## config.mk

```make
export PLATFORM = asap7
export DESIGN_NAME = ternary_to_binary_converter
export DESIGN_NICKNAME = d
export VERILOG_FILES = /design/src/rtl/ternary_to_binary_converter.sv
export SDC_FILE = /design/constraint.sdc
export NUM_CORES = 1
export LEC_CHECK = 0
export BUFFER_PORTS_ARGS = -buffer_cell BUFx4_ASAP7_75t_R
export CORE_MARGIN = 1
export CORE_UTILIZATION = 60
export CORNER = BC
export CTS_CLUSTER_DIAMETER = 40
export DETAILED_ROUTE_END_ITERATION = 7
export PLACE_DENSITY = 0.82
export SYNTH_ARGS = -nofsm -noshare
export SYNTH_HDL_FRONTEND = slang
export SYNTH_SLANG_ARGS = --single-unit
```

## constraint.sdc

```tcl
# times in ps, capacitances in fF
create_clock -name clk -period 520 [get_ports clk]
set_input_delay 78 -clock clk [delete_from_list [all_inputs] [get_ports clk]]
set_output_delay 78 -clock clk [all_outputs]
set_load 3 [all_outputs]
```

## src/rtl/ternary_to_binary_converter.sv

```systemverilog
// Sequential unsigned-ternary to binary decoder: one trit per cycle, MS trit first,
// acc = acc*3 + d, with valid/ready handshakes on input and output.
module ternary_to_binary_converter #(
    parameter int N     = 4,
    parameter int OUT_W = 7
) (
    input  logic             clk,
    input  logic             rst_n,
    input  logic             in_valid,
    output logic             in_ready,
    input  logic [2*N-1:0]   in_trits,
    output logic             out_valid,
    input  logic             out_ready,
    output logic [OUT_W-1:0] out_bin,
    output logic             out_err
);

    localparam int CW = $clog2(N + 1);

    typedef enum logic [1:0] {IDLE, CONV, DONE} state_t;

    state_t             state_q,     state_d;
    logic [2*N-1:0]     sreg_q,      sreg_d;
    logic [CW-1:0]      cnt_q,       cnt_d;
    logic [OUT_W-1:0]   acc_q,       acc_d;
    logic               err_q,       err_d;
    logic               in_ready_q,  in_ready_d;
    logic               out_valid_q, out_valid_d;
    logic [OUT_W-1:0]   out_bin_q,   out_bin_d;
    logic               out_err_q,   out_err_d;

    logic [1:0]         digit;
    logic               illegal;
    logic [1:0]         digit_val;
    logic [OUT_W+1:0]   step;

    // Two extra bits hold acc*3+2 without wrap, so overflow is just the top bits.
    always_comb begin
        digit     = sreg_q[2*N-1 -: 2];
        illegal   = (digit == 2'b11);
        digit_val = illegal ? 2'b00 : digit;
        step      = ({2'b00, acc_q} * (OUT_W+2)'(3)) + (OUT_W+2)'(digit_val);
    end

    // NOTE: every *_d gets a hold default first so no path through the case infers a latch.
    always_comb begin
        state_d     = state_q;
        sreg_d      = sreg_q;
        cnt_d       = cnt_q;
        acc_d       = acc_q;
        err_d       = err_q;
        in_ready_d  = in_ready_q;
        out_valid_d = out_valid_q;
        out_bin_d   = out_bin_q;
        out_err_d   = out_err_q;
        unique case (state_q)
            IDLE: begin
                if (in_valid && in_ready_q) begin
                    sreg_d     = in_trits;
                    acc_d      = '0;
                    err_d      = 1'b0;
                    cnt_d      = CW'(N);
                    in_ready_d = 1'b0;
                    state_d    = CONV;
                end
            end
            CONV: begin
                acc_d  = step[OUT_W-1:0];
                err_d  = err_q | illegal | (|step[OUT_W+1:OUT_W]);
                sreg_d = {sreg_q[2*N-3:0], 2'b00};
                cnt_d  = cnt_q - CW'(1);
                if (cnt_q == CW'(1)) begin
                    out_valid_d = 1'b1;
                    out_bin_d   = acc_d;
                    out_err_d   = err_d;
                    state_d     = DONE;
                end
            end
            DONE: begin
                if (out_ready) begin
                    out_valid_d = 1'b0;
                    in_ready_d  = 1'b1;
                    state_d     = IDLE;
                end
            end
            default: begin
                out_valid_d = 1'b0;
                in_ready_d  = 1'b1;
                state_d     = IDLE;
            end
        endcase
    end

    // NOTE: all state uses non-blocking assignment and is cleared by the async reset;
    // there is no memory array here, so nothing is left unreset.
    always_ff @(posedge clk or negedge rst_n) begin
        if (!rst_n) begin
            state_q     <= IDLE;
            sreg_q      <= '0;
            cnt_q       <= '0;
            acc_q       <= '0;
            err_q       <= 1'b0;
            in_ready_q  <= 1'b1;
            out_valid_q <= 1'b0;
            out_bin_q   <= '0;
            out_err_q   <= 1'b0;
        end else begin
            state_q     <= state_d;
            sreg_q      <= sreg_d;
            cnt_q       <= cnt_d;
            acc_q       <= acc_d;
            err_q       <= err_d;
            in_ready_q  <= in_ready_d;
            out_valid_q <= out_valid_d;
            out_bin_q   <= out_bin_d;
            out_err_q   <= out_err_d;
        end
    end

    assign in_ready  = in_ready_q;
    assign out_valid = out_valid_q;
    assign out_bin   = out_bin_q;
    assign out_err   = out_err_q;

endmodule

```

[Word-level counts from Yosys, hierarchy flattened]
Index checks and enable logic that the tools add are counted.
Storage, ports and cells
  bits in registers: 31
  output and inout port bits: 10
Operators by class
  bitwise gates (word level): 4
  multiply operators: 1
  reduce and logical (&&, ||, !) cells: 9
  equality and inequality tests: 7
  $add $sub $neg: 2
  mux-type cells: 18
Operators with widths (count)
  case mux 8 bit (2 select lines): 1
  case mux 7 bit (2 select lines): 1
  adder 9 x 2 -> 9 bit: 1
  multiplier 7 x 2 -> 9 bit (second input constant): 1
  AND reduction 3 bit: 3
  2-to-1 mux 2 bit: 4
  2-to-1 mux 8 bit: 1
  2-to-1 mux 7 bit: 1
  != test 2 bit (second input constant): 3
  case mux 1 bit (3 select lines): 2
  case mux 2 bit (3 select lines): 1
  case mux 3 bit (2 select lines): 1
  == test 2 bit (second input constant): 2
  2-to-1 mux 1 bit: 4
  AND reduction 2 bit: 2
  == test 3 x 1 -> 1 bit (second input constant): 1
  2-to-1 mux 3 bit: 1
  subtractor 3 x 1 -> 3 bit (second input constant): 1
  == test 2 x 1 -> 1 bit (second input constant): 1
  zero test 2 bit: 1
  NOT 1 bit: 2
  bitwise OR 1 bit: 2
  case mux 1 bit (2 select lines): 1
  nonzero test 2 bit: 1
  2 further kinds: 2

[Depth between registers and ports, before layout]
Gate-level depths: netlist of run 1.
  depth in word-level cells: 6
  gate-level depth with buffers: 13
  depth with buffers taken out: 12

[Least setup slack after synthesis of run 1]
OpenSTA, ideal clock, no wires.
  kind: register -> register
  start point: register sreg_q[7]
  end point: register out_bin_q[5], in the netlist out_bin[5]
  period minus slack after synthesis: 335.3 ps
  setup slack: 184.7 ps
  data required time: 514.1 ps
  stages on the path, launching flop included: 14
  arrival: 329.4 ps
  buffers on the path: 1
  path through: DFFASRHQNx1 INVx1 AND2x2 FAx1 INVx1 AND4x1 BUFx6f FAx1 NOR2x1 AO21x1 AO221x1 AO32x1 OR3x1 OA211x2
On the way
  word-level cells in the longest chain between the ends: 3
Ends and longest elaborated chain
  start, declared: line 23  | logic [2*N-1:0] sreg_q, sreg_d;
  start signal, assigned: line 109  | sreg_q <= sreg_d;
  == test 2 bit: line 40  | illegal = (digit == 2'b11);
  2-to-1 mux 2 bit (*): line 41  | digit_val = illegal ? 2'b00 : digit;
  adder 9 x 2 -> 9 bit (*): line 42  | step = ({2'b00, acc_q} * (OUT_W+2)'(3)) + (OUT_W+2)'(digit_val);
  end signal, assigned: line 115  | out_bin_q <= out_bin_d;
  end, declared: line 29  | logic [OUT_W-1:0] out_bin_q, out_bin_d;
Every way passes the cells marked *; elsewhere a longest branch is shown, timed or not.
A chain may end at the register's enable or synchronous reset.

[Worst setup path after layout of run 1]
Ends and elaborated chain as after synthesis.

==> run_results.csv, run 1 <==
group,metric,value,unit
status,status,"completed",
finish,antenna_cells,0,
sta,tns,0,ps
synthesis,netlist_area,28.2,µm²
synthesis,ys_warn_count,1,
route,wirelength,482,µm
floorplanning,row_count,25,
floorplanning,die_area,78.3,µm²
setup_path,crit_path_max_fanout,6,
finish,multi_input_area,13.9,µm²
sta,finalHoldViolCount,0,
finish,nNetsFinal,262,
cts,tritoncts,"built",
power,total_power,641,µW
setup_path,end_kind,"flip-flop",
synthesis,synth-seq-cells,31,
global_routing,gr-usage-all-layers,0.0823,
floorplanning,initial_utilization,0.613,
cts,cts_setup_buffers,0,
cts,cts_resized,0,
setup_path,cp.required,553,ps
synthesis,yosys.cell_types.count,35,
floorplanning,die_height,8.85,µm
sta,clock_skew,3.00,ps
route,drtIter0Drc,34,
cts,htree_levels,2,
route,routedWlPerCell,1.61,µm
finish,n_fill_cell,250,
floorplanning,fp.dieW,8.85,µm
placement,gp_congestion,0.520,
sta,period_share,0.686,
synthesis,ys_seq_area_frac,0.417,
global_routing,first_global_vias,1796,
setup_path,crit_chain,"INVx1 -> AND2x2 -> FAx1 -> INVx1 -> AND4x1 -> FAx1 -> NOR2x1 -> AO21x1 -> AO221x1 -> AO32x1 -> OR3x1 -> OA211x2",
sta,worstMarginPinSlew,96.8,ps
floorplanning,io_pins,22,
synthesis,avgSynthCellArea,0.141,µm²
setup_path,r2r_end,"out_bin[5]$_DFFE_PN0P_",
setup_path,r2r_cells,12,
setup_path,critPathKind,"reg -> reg",
sta,relSlewSlack,0.697,
min_path,hp-class,"reg -> reg",
route,drc,0,
min_path,min_path_cells,1,
setup_path,crit_slowest_cell,"DFFASRHQNx1",
cts,cts_max_path_buffers,2,
setup_path,path_buf_inv,2,
power,powerDensity,19500,nW/µm²
cts,cts-buffers-inserted,5,
global_routing,grt_start_max_net_pins,32,
sta,setup_viol,0,
setup_path,reg2reg_slack,163,ps
sta,fmax,2.80,GHz
route,final_antenna_net_count,0,
run,cap_violations,0,
global_routing,grt.overflow.total,0,
setup_path,r2r_start,"sreg_q[7]$_DFFE_PN0P_",
route,viasPerCell,6.79,
cts,clk_latency,37,ps
cts,ctsHoldBuffers,0,
sta,drv_slew,0,
placement,portBuffers,21,
setup_path,slowest_delay,58,ps
cts,cts.clk_slew.worst_paths,20,ps
min_path,min-delay-start,"sreg_q[5]$_DFFE_PN0P_",
global_routing,grt_pass1_wl,815,µm
sta,finalWorstPathRequiredPeriod,357,ps
finish,drive_gt1_frac,0.305,
setup_path,crit_arrival,390,ps
power,worst_ir_drop_vdd,3.22,mV
placement,hpwl,337,µm
route,routed-via-count,2031,
sta,rsz0062_at_grt,"no",
min_path,holdPathEnd,"sreg_q[5]$_DFFE_PN0P_",
finish,regArea,11.8,µm²
finish,area_growth_syn_to_layout,16.9,%
cts,clkSinkCount,31,
cts,cts-root-buf,"BUFx2",
synthesis,synthCells,200,
setup_path,critPathTopFamily,"compound AO/OA/AOI/OAI gates",
route,drt_first_pass_iters,3,
setup_path,cp-start-kind,"flip-flop",
power,p_leak,16.2,nW
floorplanning,core_area,45.9,µm²
-- power breakdown --
group / total [mW] / internal [mW] / switching (mW)
combinational: 0.376 / 0.190 / 0.186
clock: 0.0623 / 0.0325 / 0.0298
sequential: 0.203 / 0.150 / 0.0526
-- how the worst max path moves through the flow --
| stage | start | to | slack (ps) | cells past startpoint |
|---|---|---|---|---|
| after global placement | sreg_q[7]$_DFFE_PN0P_ | out_bin[5]$_DFFE_PN0P_ | 175 | 12 |
| after CTS | sreg_q[7]$_DFFE_PN0P_ | out_bin[5]$_DFFE_PN0P_ | 165 | 12 |
| after global routing | sreg_q[7]$_DFFE_PN0P_ | out_bin[5]$_DFFE_PN0P_ | 151 | 12 |
| after detailed placement | sreg_q[7]$_DFFE_PN0P_ | out_bin[5]$_DFFE_PN0P_ | 168 | 12 |
| final | sreg_q[7]$_DFFE_PN0P_ | out_bin[5]$_DFFE_PN0P_ | 163 | 12 |
| after floorplan | sreg_q[7]$_DFFE_PN0P_ | out_bin[5]$_DFFE_PN0P_ | 185 | 13 |
-- area by class of cell --
class                           count  area share
Timing Repair Buffer               21      0.0651
Tap cell                           50      0.0443
Tie cell                           31      0.0412
Multi-Input combinational cell    127       0.422
Clock buffer                        8      0.0239
Inverter                           31      0.0469
Sequential cell                    31       0.357
-- kinds of logic after synthesis --
kind of cell	Yosys count	share of synthesized area
other	1	0.00155
and+or+nand+nor	54	0.175
DFF	31	0.417
xor gates and xnor gates	11	0.0637
buffers and inverters	41	0.0880
adders and majority gates	2	0.0145
AOI/OAI and AO/OA	60	0.240
-- synthesized netlist by cell type --
cell,count,share of area
NAND2x1,11,0.034
NOR2x1,2,0.0062
AO22x1,3,0.014
INVx2,5,0.010
OR3x1,8,0.025
BUFx6f,2,0.010
XNOR2x1,2,0.012
OR4x1,4,0.015
OA21x2,5,0.018
INVx3,2,0.0052
TIEHIx1,1,0.0016
AO32x1,8,0.033
OR2x2,1,0.0031
XNOR2x2,8,0.046
BUFx2,6,0.016
AND4x1,3,0.011
OAI21x1,3,0.012
OA211x2,8,0.033
AO211x2,1,0.0083
DFFASRHQNx1,31,0.42
BUFx4f,1,0.0041
OAI22x1,1,0.0052
AND2x2,14,0.044
AOI22x1,1,0.0052
XOR2x2,1,0.0057
AO221x1,4,0.021
FAx1,2,0.015
AO21x1,17,0.053
NAND2x2,1,0.0052
AOI21x1,9,0.037
BUFx3,1,0.0031
OR5x1,1,0.0041
INVx1,23,0.036
INVx5,1,0.0036
AND3x1,9,0.028
-- state kept, by name, summed over array words and instances, names as in the netlist --
register / cells
out_bin: 7
sreg_q: 8
out_valid: 1
in_ready: 1
out_err: 1
state_q: 2
err_q: 1
acc_q: 7
cnt_q: 3
-- metrics by stage --
stage / cell area, µm² / hold WS (ps) / cells / setup WS (ps) / utilization
finish: 32.9 / 38.8 / 299 / 163 / 0.717
global route: 32.9 / 40.5 / 299 / 151 / 0.717
CTS: 32.9 / 39.0 / 299 / 165 / 0.717
detailed placement: 32.1 / 38.9 / 291 / 168 / 0.700
global placement: 32.1 / 38.5 / 291 / 175 / 0.700
floorplan: 29.5 / 37.2 / 230 / 185 / -
-- cell usage in the layout, fill, tap and decap left out, drive strengths merged, types with 3 or more instances in the layout --
master	synthesis	final
DFFASRHQN	31	31
XNOR2	10	10
NAND2	12	12
TIEHI	1	31
OA211	8	8
AO32	8	8
BUF	10	29
AND3	9	9
AND4	3	3
AOI21	9	9
OA21	5	5
AND2	14	14
OR3	8	8
OAI21	3	3
OR4	4	4
AO221	4	4
AO21	17	17
AO22	3	3
INV	31	31
-- worst register-to-register path, stage delays in order (launching register included) --
cell and delay, ps:
DFFASRHQNx1 58, INVx1 20, AND2x2 19, FAx1 36
INVx1 14, AND4x1 27, FAx1 44, NOR2x1 22
AO21x1 20, AO221x1 23, AO32x1 26, OR3x1 21
OA211x2 25
-- metal layers --
layer	wire length, µm	GRT usage
M2	166	0.182
M3	244	0.163
M4	49	0.0240
M5	22	0.0324
M6	0	0
M7	0	0
Power figures use the tool's default switching activity.
==> run 2: changes to the inputs <==
--- a/config.mk
+++ b/config.mk
@@ -7,11 +7,11 @@
 export LEC_CHECK = 0
 export BUFFER_PORTS_ARGS = -buffer_cell BUFx4_ASAP7_75t_R
 export CORE_MARGIN = 1
-export CORE_UTILIZATION = 60
+export CORE_UTILIZATION = 59
 export CORNER = BC
 export CTS_CLUSTER_DIAMETER = 40
 export DETAILED_ROUTE_END_ITERATION = 7
-export PLACE_DENSITY = 0.82
+export PLACE_DENSITY = 0.81
 export SYNTH_ARGS = -nofsm -noshare
 export SYNTH_HDL_FRONTEND = slang
 export SYNTH_SLANG_ARGS = --single-unit
==> constraint.sdc (replaced) <==
# times in ps, capacitances in fF
create_clock -name clk -period 340 [get_ports clk]
set_input_delay 51 -clock clk [delete_from_list [all_inputs] [get_ports clk]]
set_output_delay 51 -clock clk [all_outputs]
set_load 3 [all_outputs]
==> run_results.csv, run 2 (synthesis results as in run 1) <==
group,metric,value,unit
setup_path,r2r_start,"sreg_q[7]$_DFFE_PN0P_",
route,wirelength,482,µm
sta,drv_slew,0,
sta,finalWorstPathRequiredPeriod,329,ps
sta,tns,0,ps
global_routing,gr-usage-all-layers,0.0813,
sta,clock_skew,3.18,ps
floorplanning,die_area,79.3,µm²
sta,finalHoldViolCount,0,
floorplanning,die_height,8.91,µm
setup_path,reg2reg_slack,11,ps
cts,tritoncts,"built",
cts,cts-buffers-inserted,5,
setup_path,cp.required,374,ps
cts,cts_max_path_buffers,2,
sta,relSlewSlack,0.707,
finish,largest_reg_flops,8,
placement,gp_congestion,0.520,
cts,htree_levels,2,
floorplanning,initial_utilization,0.608,
sta,setup_viol,0,
finish,area_growth_syn_to_layout,18.8,%
route,drt_first_pass_iters,4,
route,final_antenna_net_count,0,
route,dr_wl_m3,249,µm
run,cap_violations,0,
sta,fmax,3.04,GHz
finish,drive_gt1_frac,0.322,
placement,portBuffers,21,
sta,setup_slack,11.4,ps
cts,clkSinkCount,31,
finish,top_register,"sreg_q",
placement,hpwl,362,µm
floorplanning,io_pins,22,
setup_path,critPathTopFamily,"compound AO/OA/AOI/OAI gates",
min_path,hp-class,"in -> async",
floorplanning,row_count,25,
placement,dp_slack,9.36,ps
setup_path,crit_path_max_fanout,6,
setup_path,r2r_end,"out_bin[5]$_DFFE_PN0P_",
placement,dpl_cell_area,32.5,µm²
sta,period_share,0.966,
route,viasPerCell,6.50,
power,powerDensity,29900,nW/µm²
sta,worstMarginPinSlew,93.9,ps
sta,holdWs,21.7,ps
global_routing,grt_pass1_wl,830,µm
finish,final_cell_mix,"DFFASRHQNx1 (31), TIEHIx1 (31), INVx1 (23), BUFx4 (21), AO21x1 (17)",
route,drc,0,
finish,nNetsFinal,268,
finish,antenna_cells,0,
cts,cts.clk_slew.worst_paths,22,ps
floorplanning,core_area,46.3,µm²
route,routedWlPerCell,1.58,µm
finish,fin_area,33.4,µm²
route,wl_m4,39,µm
route,routed-via-count,1981,
setup_path,crit_chain,"INVx1 -> AND2x2 -> FAx1 -> INVx1 -> AND4x1 -> FAx1 -> NOR2x1 -> AO21x1 -> AO221x1 -> AO32x1 -> OR3x1 -> OA211x2",
finish,n_fill_cell,262,
global_routing,grt_start_max_net_pins,32,
cts,cts-root-buf,"BUFx2",
cts,cts_resized,0,
power,p_leak,16.7,nW
global_routing,first_global_vias,1914,
setup_path,critPathKind,"reg -> reg",
power,worst_ir_drop_vdd,5.60,mV
setup_path,path_buf_inv,2,
setup_path,r2r_cells,12,
global_routing,grt.overflow.total,0,
setup_path,cp-start-kind,"flip-flop",
setup_path,slowest_delay,45,ps
cts,clk_latency,37,ps
setup_path,crit_slowest_cell,"DFFASRHQNx1",
setup_path,crit_arrival,362,ps
route,m2Wirelength,176,µm
floorplanning,fp.dieW,8.91,µm
route,drtIter0Drc,42,
status,status,"completed",
setup_path,end_kind,"flip-flop",
[run 2: worst max-delay path by stage]
| stage | slack [ps] | startpoint | depth (start not counted) | end |
|---|---|---|---|---|
| 2_1_floorplan | 5 | sreg_q[7]$_DFFE_PN0P_ | 13 | out_bin[5]$_DFFE_PN0P_ |
| 6_report | 11 | sreg_q[7]$_DFFE_PN0P_ | 12 | out_bin[5]$_DFFE_PN0P_ |
| 4_1_cts | 5 | sreg_q[7]$_DFFE_PN0P_ | 12 | out_bin[5]$_DFFE_PN0P_ |
| 3_3_place_gp | 13 | sreg_q[7]$_DFFE_PN0P_ | 12 | out_bin[5]$_DFFE_PN0P_ |
| 5_1_grt | -0.5 | sreg_q[7]$_DFFE_PN0P_ | 12 | out_bin[5]$_DFFE_PN0P_ |
| 3_5_place_dp | 9 | sreg_q[7]$_DFFE_PN0P_ | 12 | out_bin[5]$_DFFE_PN0P_ |
[run 2: cell type report]
type                            instances  area, µm²  area share
Clock buffer                            8      0.787      0.0235
Inverter                               31       1.55      0.0462
Multi-Input combinational cell        127       13.9       0.415
Sequential cell                        31       11.8       0.351
Tap cell                               50       1.46      0.0436
Tie cell                               31       1.36      0.0405
Timing Repair Buffer                   27       2.67      0.0798
[run 2: report_power, final]
| group | internal, mW | switching [mW] | total (mW) |
|---|---|---|---|
| clock | 0.0498 | 0.0461 | 0.0959 |
| sequential | 0.230 | 0.0668 | 0.296 |
| combinational | 0.304 | 0.303 | 0.607 |
[run 2: layer usage]
layer  global-route usage  part of all wire  up-vias
M1                      -                 -      759
M2                  0.177              0.37     1089
M3                  0.170              0.52      112
M4                 0.0231             0.081       21
M5                 0.0258             0.035        0
M6                      0                 0        0
M7                      0                 0        -
[run 2: worst reg2reg max path, stage by stage (launching register included)]
cell and delay [ps]:
DFFASRHQNx1 45, INVx1 15, AND2x2 18, FAx1 36, INVx1 14, AND4x1 26, FAx1 42, NOR2x1 18
AO21x1 19, AO221x1 23, AO32x1 25, OR3x1 20, OA211x2 25
[run 2: repair_timing]
action	4_1_cts	5_1_grt
setup buffers	0	2
endpoints found under the setup margin	0	1
hold buffers	0	0
[run 2: per-stage QoR]
step	total power, mW	cells	utilization
6_report	0.999	305	0.723
4_1_cts	0.995	303	0.719
5_1_grt	1.04	305	0.723
2_1_floorplan	0.818	230	-
3_5_place_dp	0.901	295	0.702
3_3_place_gp	0.898	295	0.702
==> run 3: changes to the inputs <==
--- a/config.mk
+++ b/config.mk
@@ -6,6 +6,7 @@
 export NUM_CORES = 1
 export LEC_CHECK = 0
 export BUFFER_PORTS_ARGS = -buffer_cell BUFx4_ASAP7_75t_R
+export CORE_ASPECT_RATIO = 1.2
 export CORE_MARGIN = 1
 export CORE_UTILIZATION = 59
 export CORNER = BC
==> run_results.csv, run 3 (synthesis results as in run 1) <==
group,metric,value,unit
status,status,"completed",
placement,hpwl,368,µm
setup_path,end_kind,"flip-flop",
floorplanning,fp.dieW,8.31,µm
setup_path,crit_path_max_fanout,6,
global_routing,first_global_vias,1890,
sta,relSlewSlack,0.696,
finish,final_cell_mix,"DFFASRHQNx1 (31), TIEHIx1 (31), INVx1 (23), BUFx4 (21), AO21x1 (17)",
floorplanning,die_height,9.57,µm
route,viasPerCell,6.47,
finish,drive_gt1_frac,0.325,
placement,portBuffers,21,
placement,dpl_cell_area,32.6,µm²
sta,fmax,3.08,GHz
finish,n_fill_cell,241,
floorplanning,core_area,45.7,µm²
route,final_antenna_net_count,0,
cts,cts-root-buf,"BUFx2",
min_path,hp-class,"in -> async",
sta,drv_slew,0,
global_routing,grt.overflow.total,0,
cts,cts.clk_slew.worst_paths,23,ps
setup_path,cp-start-kind,"flip-flop",
route,routedWlPerCell,1.61,µm
setup_path,crit_arrival,357,ps
finish,top_register,"sreg_q",
sta,tns,0,ps
power,worst_ir_drop_vdd,5.20,mV
floorplanning,io_pins,22,
cts,cts-buffers-inserted,5,
power,p_leak,16.7,nW
finish,antenna_cells,0,
sta,worstMarginPinSlew,97.3,ps
sta,finalWorstPathRequiredPeriod,325,ps
setup_path,cp.required,372,ps
sta,holdWs,21.8,ps
cts,tritoncts,"built",
route,m2Wirelength,161,µm
finish,area_growth_syn_to_layout,19.2,%
finish,nNetsFinal,268,
sta,rsz0062_at_grt,"no",
global_routing,grt_pass1_wl,831,µm
route,drt_first_pass_iters,4,
finish,post-route-util,0.735,
setup_path,critPathKind,"reg -> reg",
placement,gp_congestion,0.541,
cts,ctsHoldBuffers,0,
sta,clock_skew,3.65,ps
sta,period_share,0.956,
floorplanning,die_area,79.4,µm²
cts,cts_max_path_buffers,2,
route,drtIter0Drc,70,
finish,largest_reg_flops,8,
route,wirelength,499,µm
cts,clkSinkCount,31,
power,total_power,1000,µW
finish,final_cells,309,
finish,fin_area,33.5,µm²
placement,dp_cells,299,
global_routing,gr-usage-all-layers,0.0834,
route,wl_m4,44,µm
route,drc,0,
route,routed-via-count,2000,
power,powerDensity,29800,nW/µm²
placement,dp_slack,9.10,ps
route,dr_wl_m3,273,µm
sta,setup_slack,14.8,ps
floorplanning,row_count,27,
cts,clk_latency,37,ps
global_routing,grt_start_max_net_pins,32,
cts,htree_levels,2,
run,cap_violations,0,
sta,finalHoldViolCount,0,
sta,setup_viol,0,
floorplanning,initial_utilization,0.617,
==> run 3: cell count changes in the layout (fill, tap and decap cells not counted), sizes merged <==
cell / change
BUF: -1
INV: +1
==> run 3: routing by layer <==
metal | global-route usage | share of wire | vias to the layer above
M1 | - | - | 758
M2 | 0.164 | 0.32 | 1090
M3 | 0.187 | 0.55 | 131
M4 | 0.0207 | 0.088 | 21
M5 | 0.0317 | 0.040 | 0
M6 | 0 | 0 | 0
M7 | 0 | 0 | -
==> run 3: final cells by class <==
| type | count | area, µm² | share of cell area |
|---|---|---|---|
| Timing Repair Buffer | 27 | 2.67 | 0.0795 |
| Tie cell | 31 | 1.36 | 0.0404 |
| Clock buffer | 7 | 0.671 | 0.0200 |
| Inverter | 31 | 1.55 | 0.0461 |
| Sequential cell | 31 | 11.8 | 0.350 |
| Tap cell | 54 | 1.57 | 0.0469 |
| Clock inverter | 1 | 0.0875 | 0.00261 |
| Multi-Input combinational cell | 127 | 13.9 | 0.414 |
==> run 3: timing repair <==
action	in CTS	in global routing
setup buffers	0	2
setup endpoints to repair	0	2
gates resized for setup	0	1
endpoints found under the hold margin	0	0
==> run 3: power breakdown <==
part	switching (mW)	internal [mW]	total, mW
sequential	0.0665	0.229	0.296
clock	0.0488	0.0451	0.0939
combinational	0.305	0.305	0.610
total	0.421	0.579	1.00
==> run 3: worst max-delay path, cell delays in order, from the launching register on <==
cell and delay (ps):
DFFASRHQNx1 46, INVx1 13, AND2x2 19, FAx1 37
INVx1 15, AND4x2 34, FAx1 33, AO21x1 24
OR4x1 26, AO221x1 21, AO221x1 25, AO32x1 24
==> run 3: final timing paths <==
path                                       start                     end  slack, ps  cells after the start
max in group asynchronous                  rst_n    in_ready$_DFFE_PN1P_        290                      1
hold / removal                             rst_n  state_q[1]$_DFFE_PN0P_         22                      1
setup / recovery           sreg_q[7]$_DFFE_PN0P_       err_q$_DFFE_PN0P_         15                     11
min in group clk                     in_trits[1]   sreg_q[1]$_DFFE_PN0P_         28                      2
hold reg to reg            sreg_q[5]$_DFFE_PN0P_   sreg_q[5]$_DFFE_PN0P_         39                      1
setup reg to reg           sreg_q[7]$_DFFE_PN0P_       err_q$_DFFE_PN0P_         15                     11
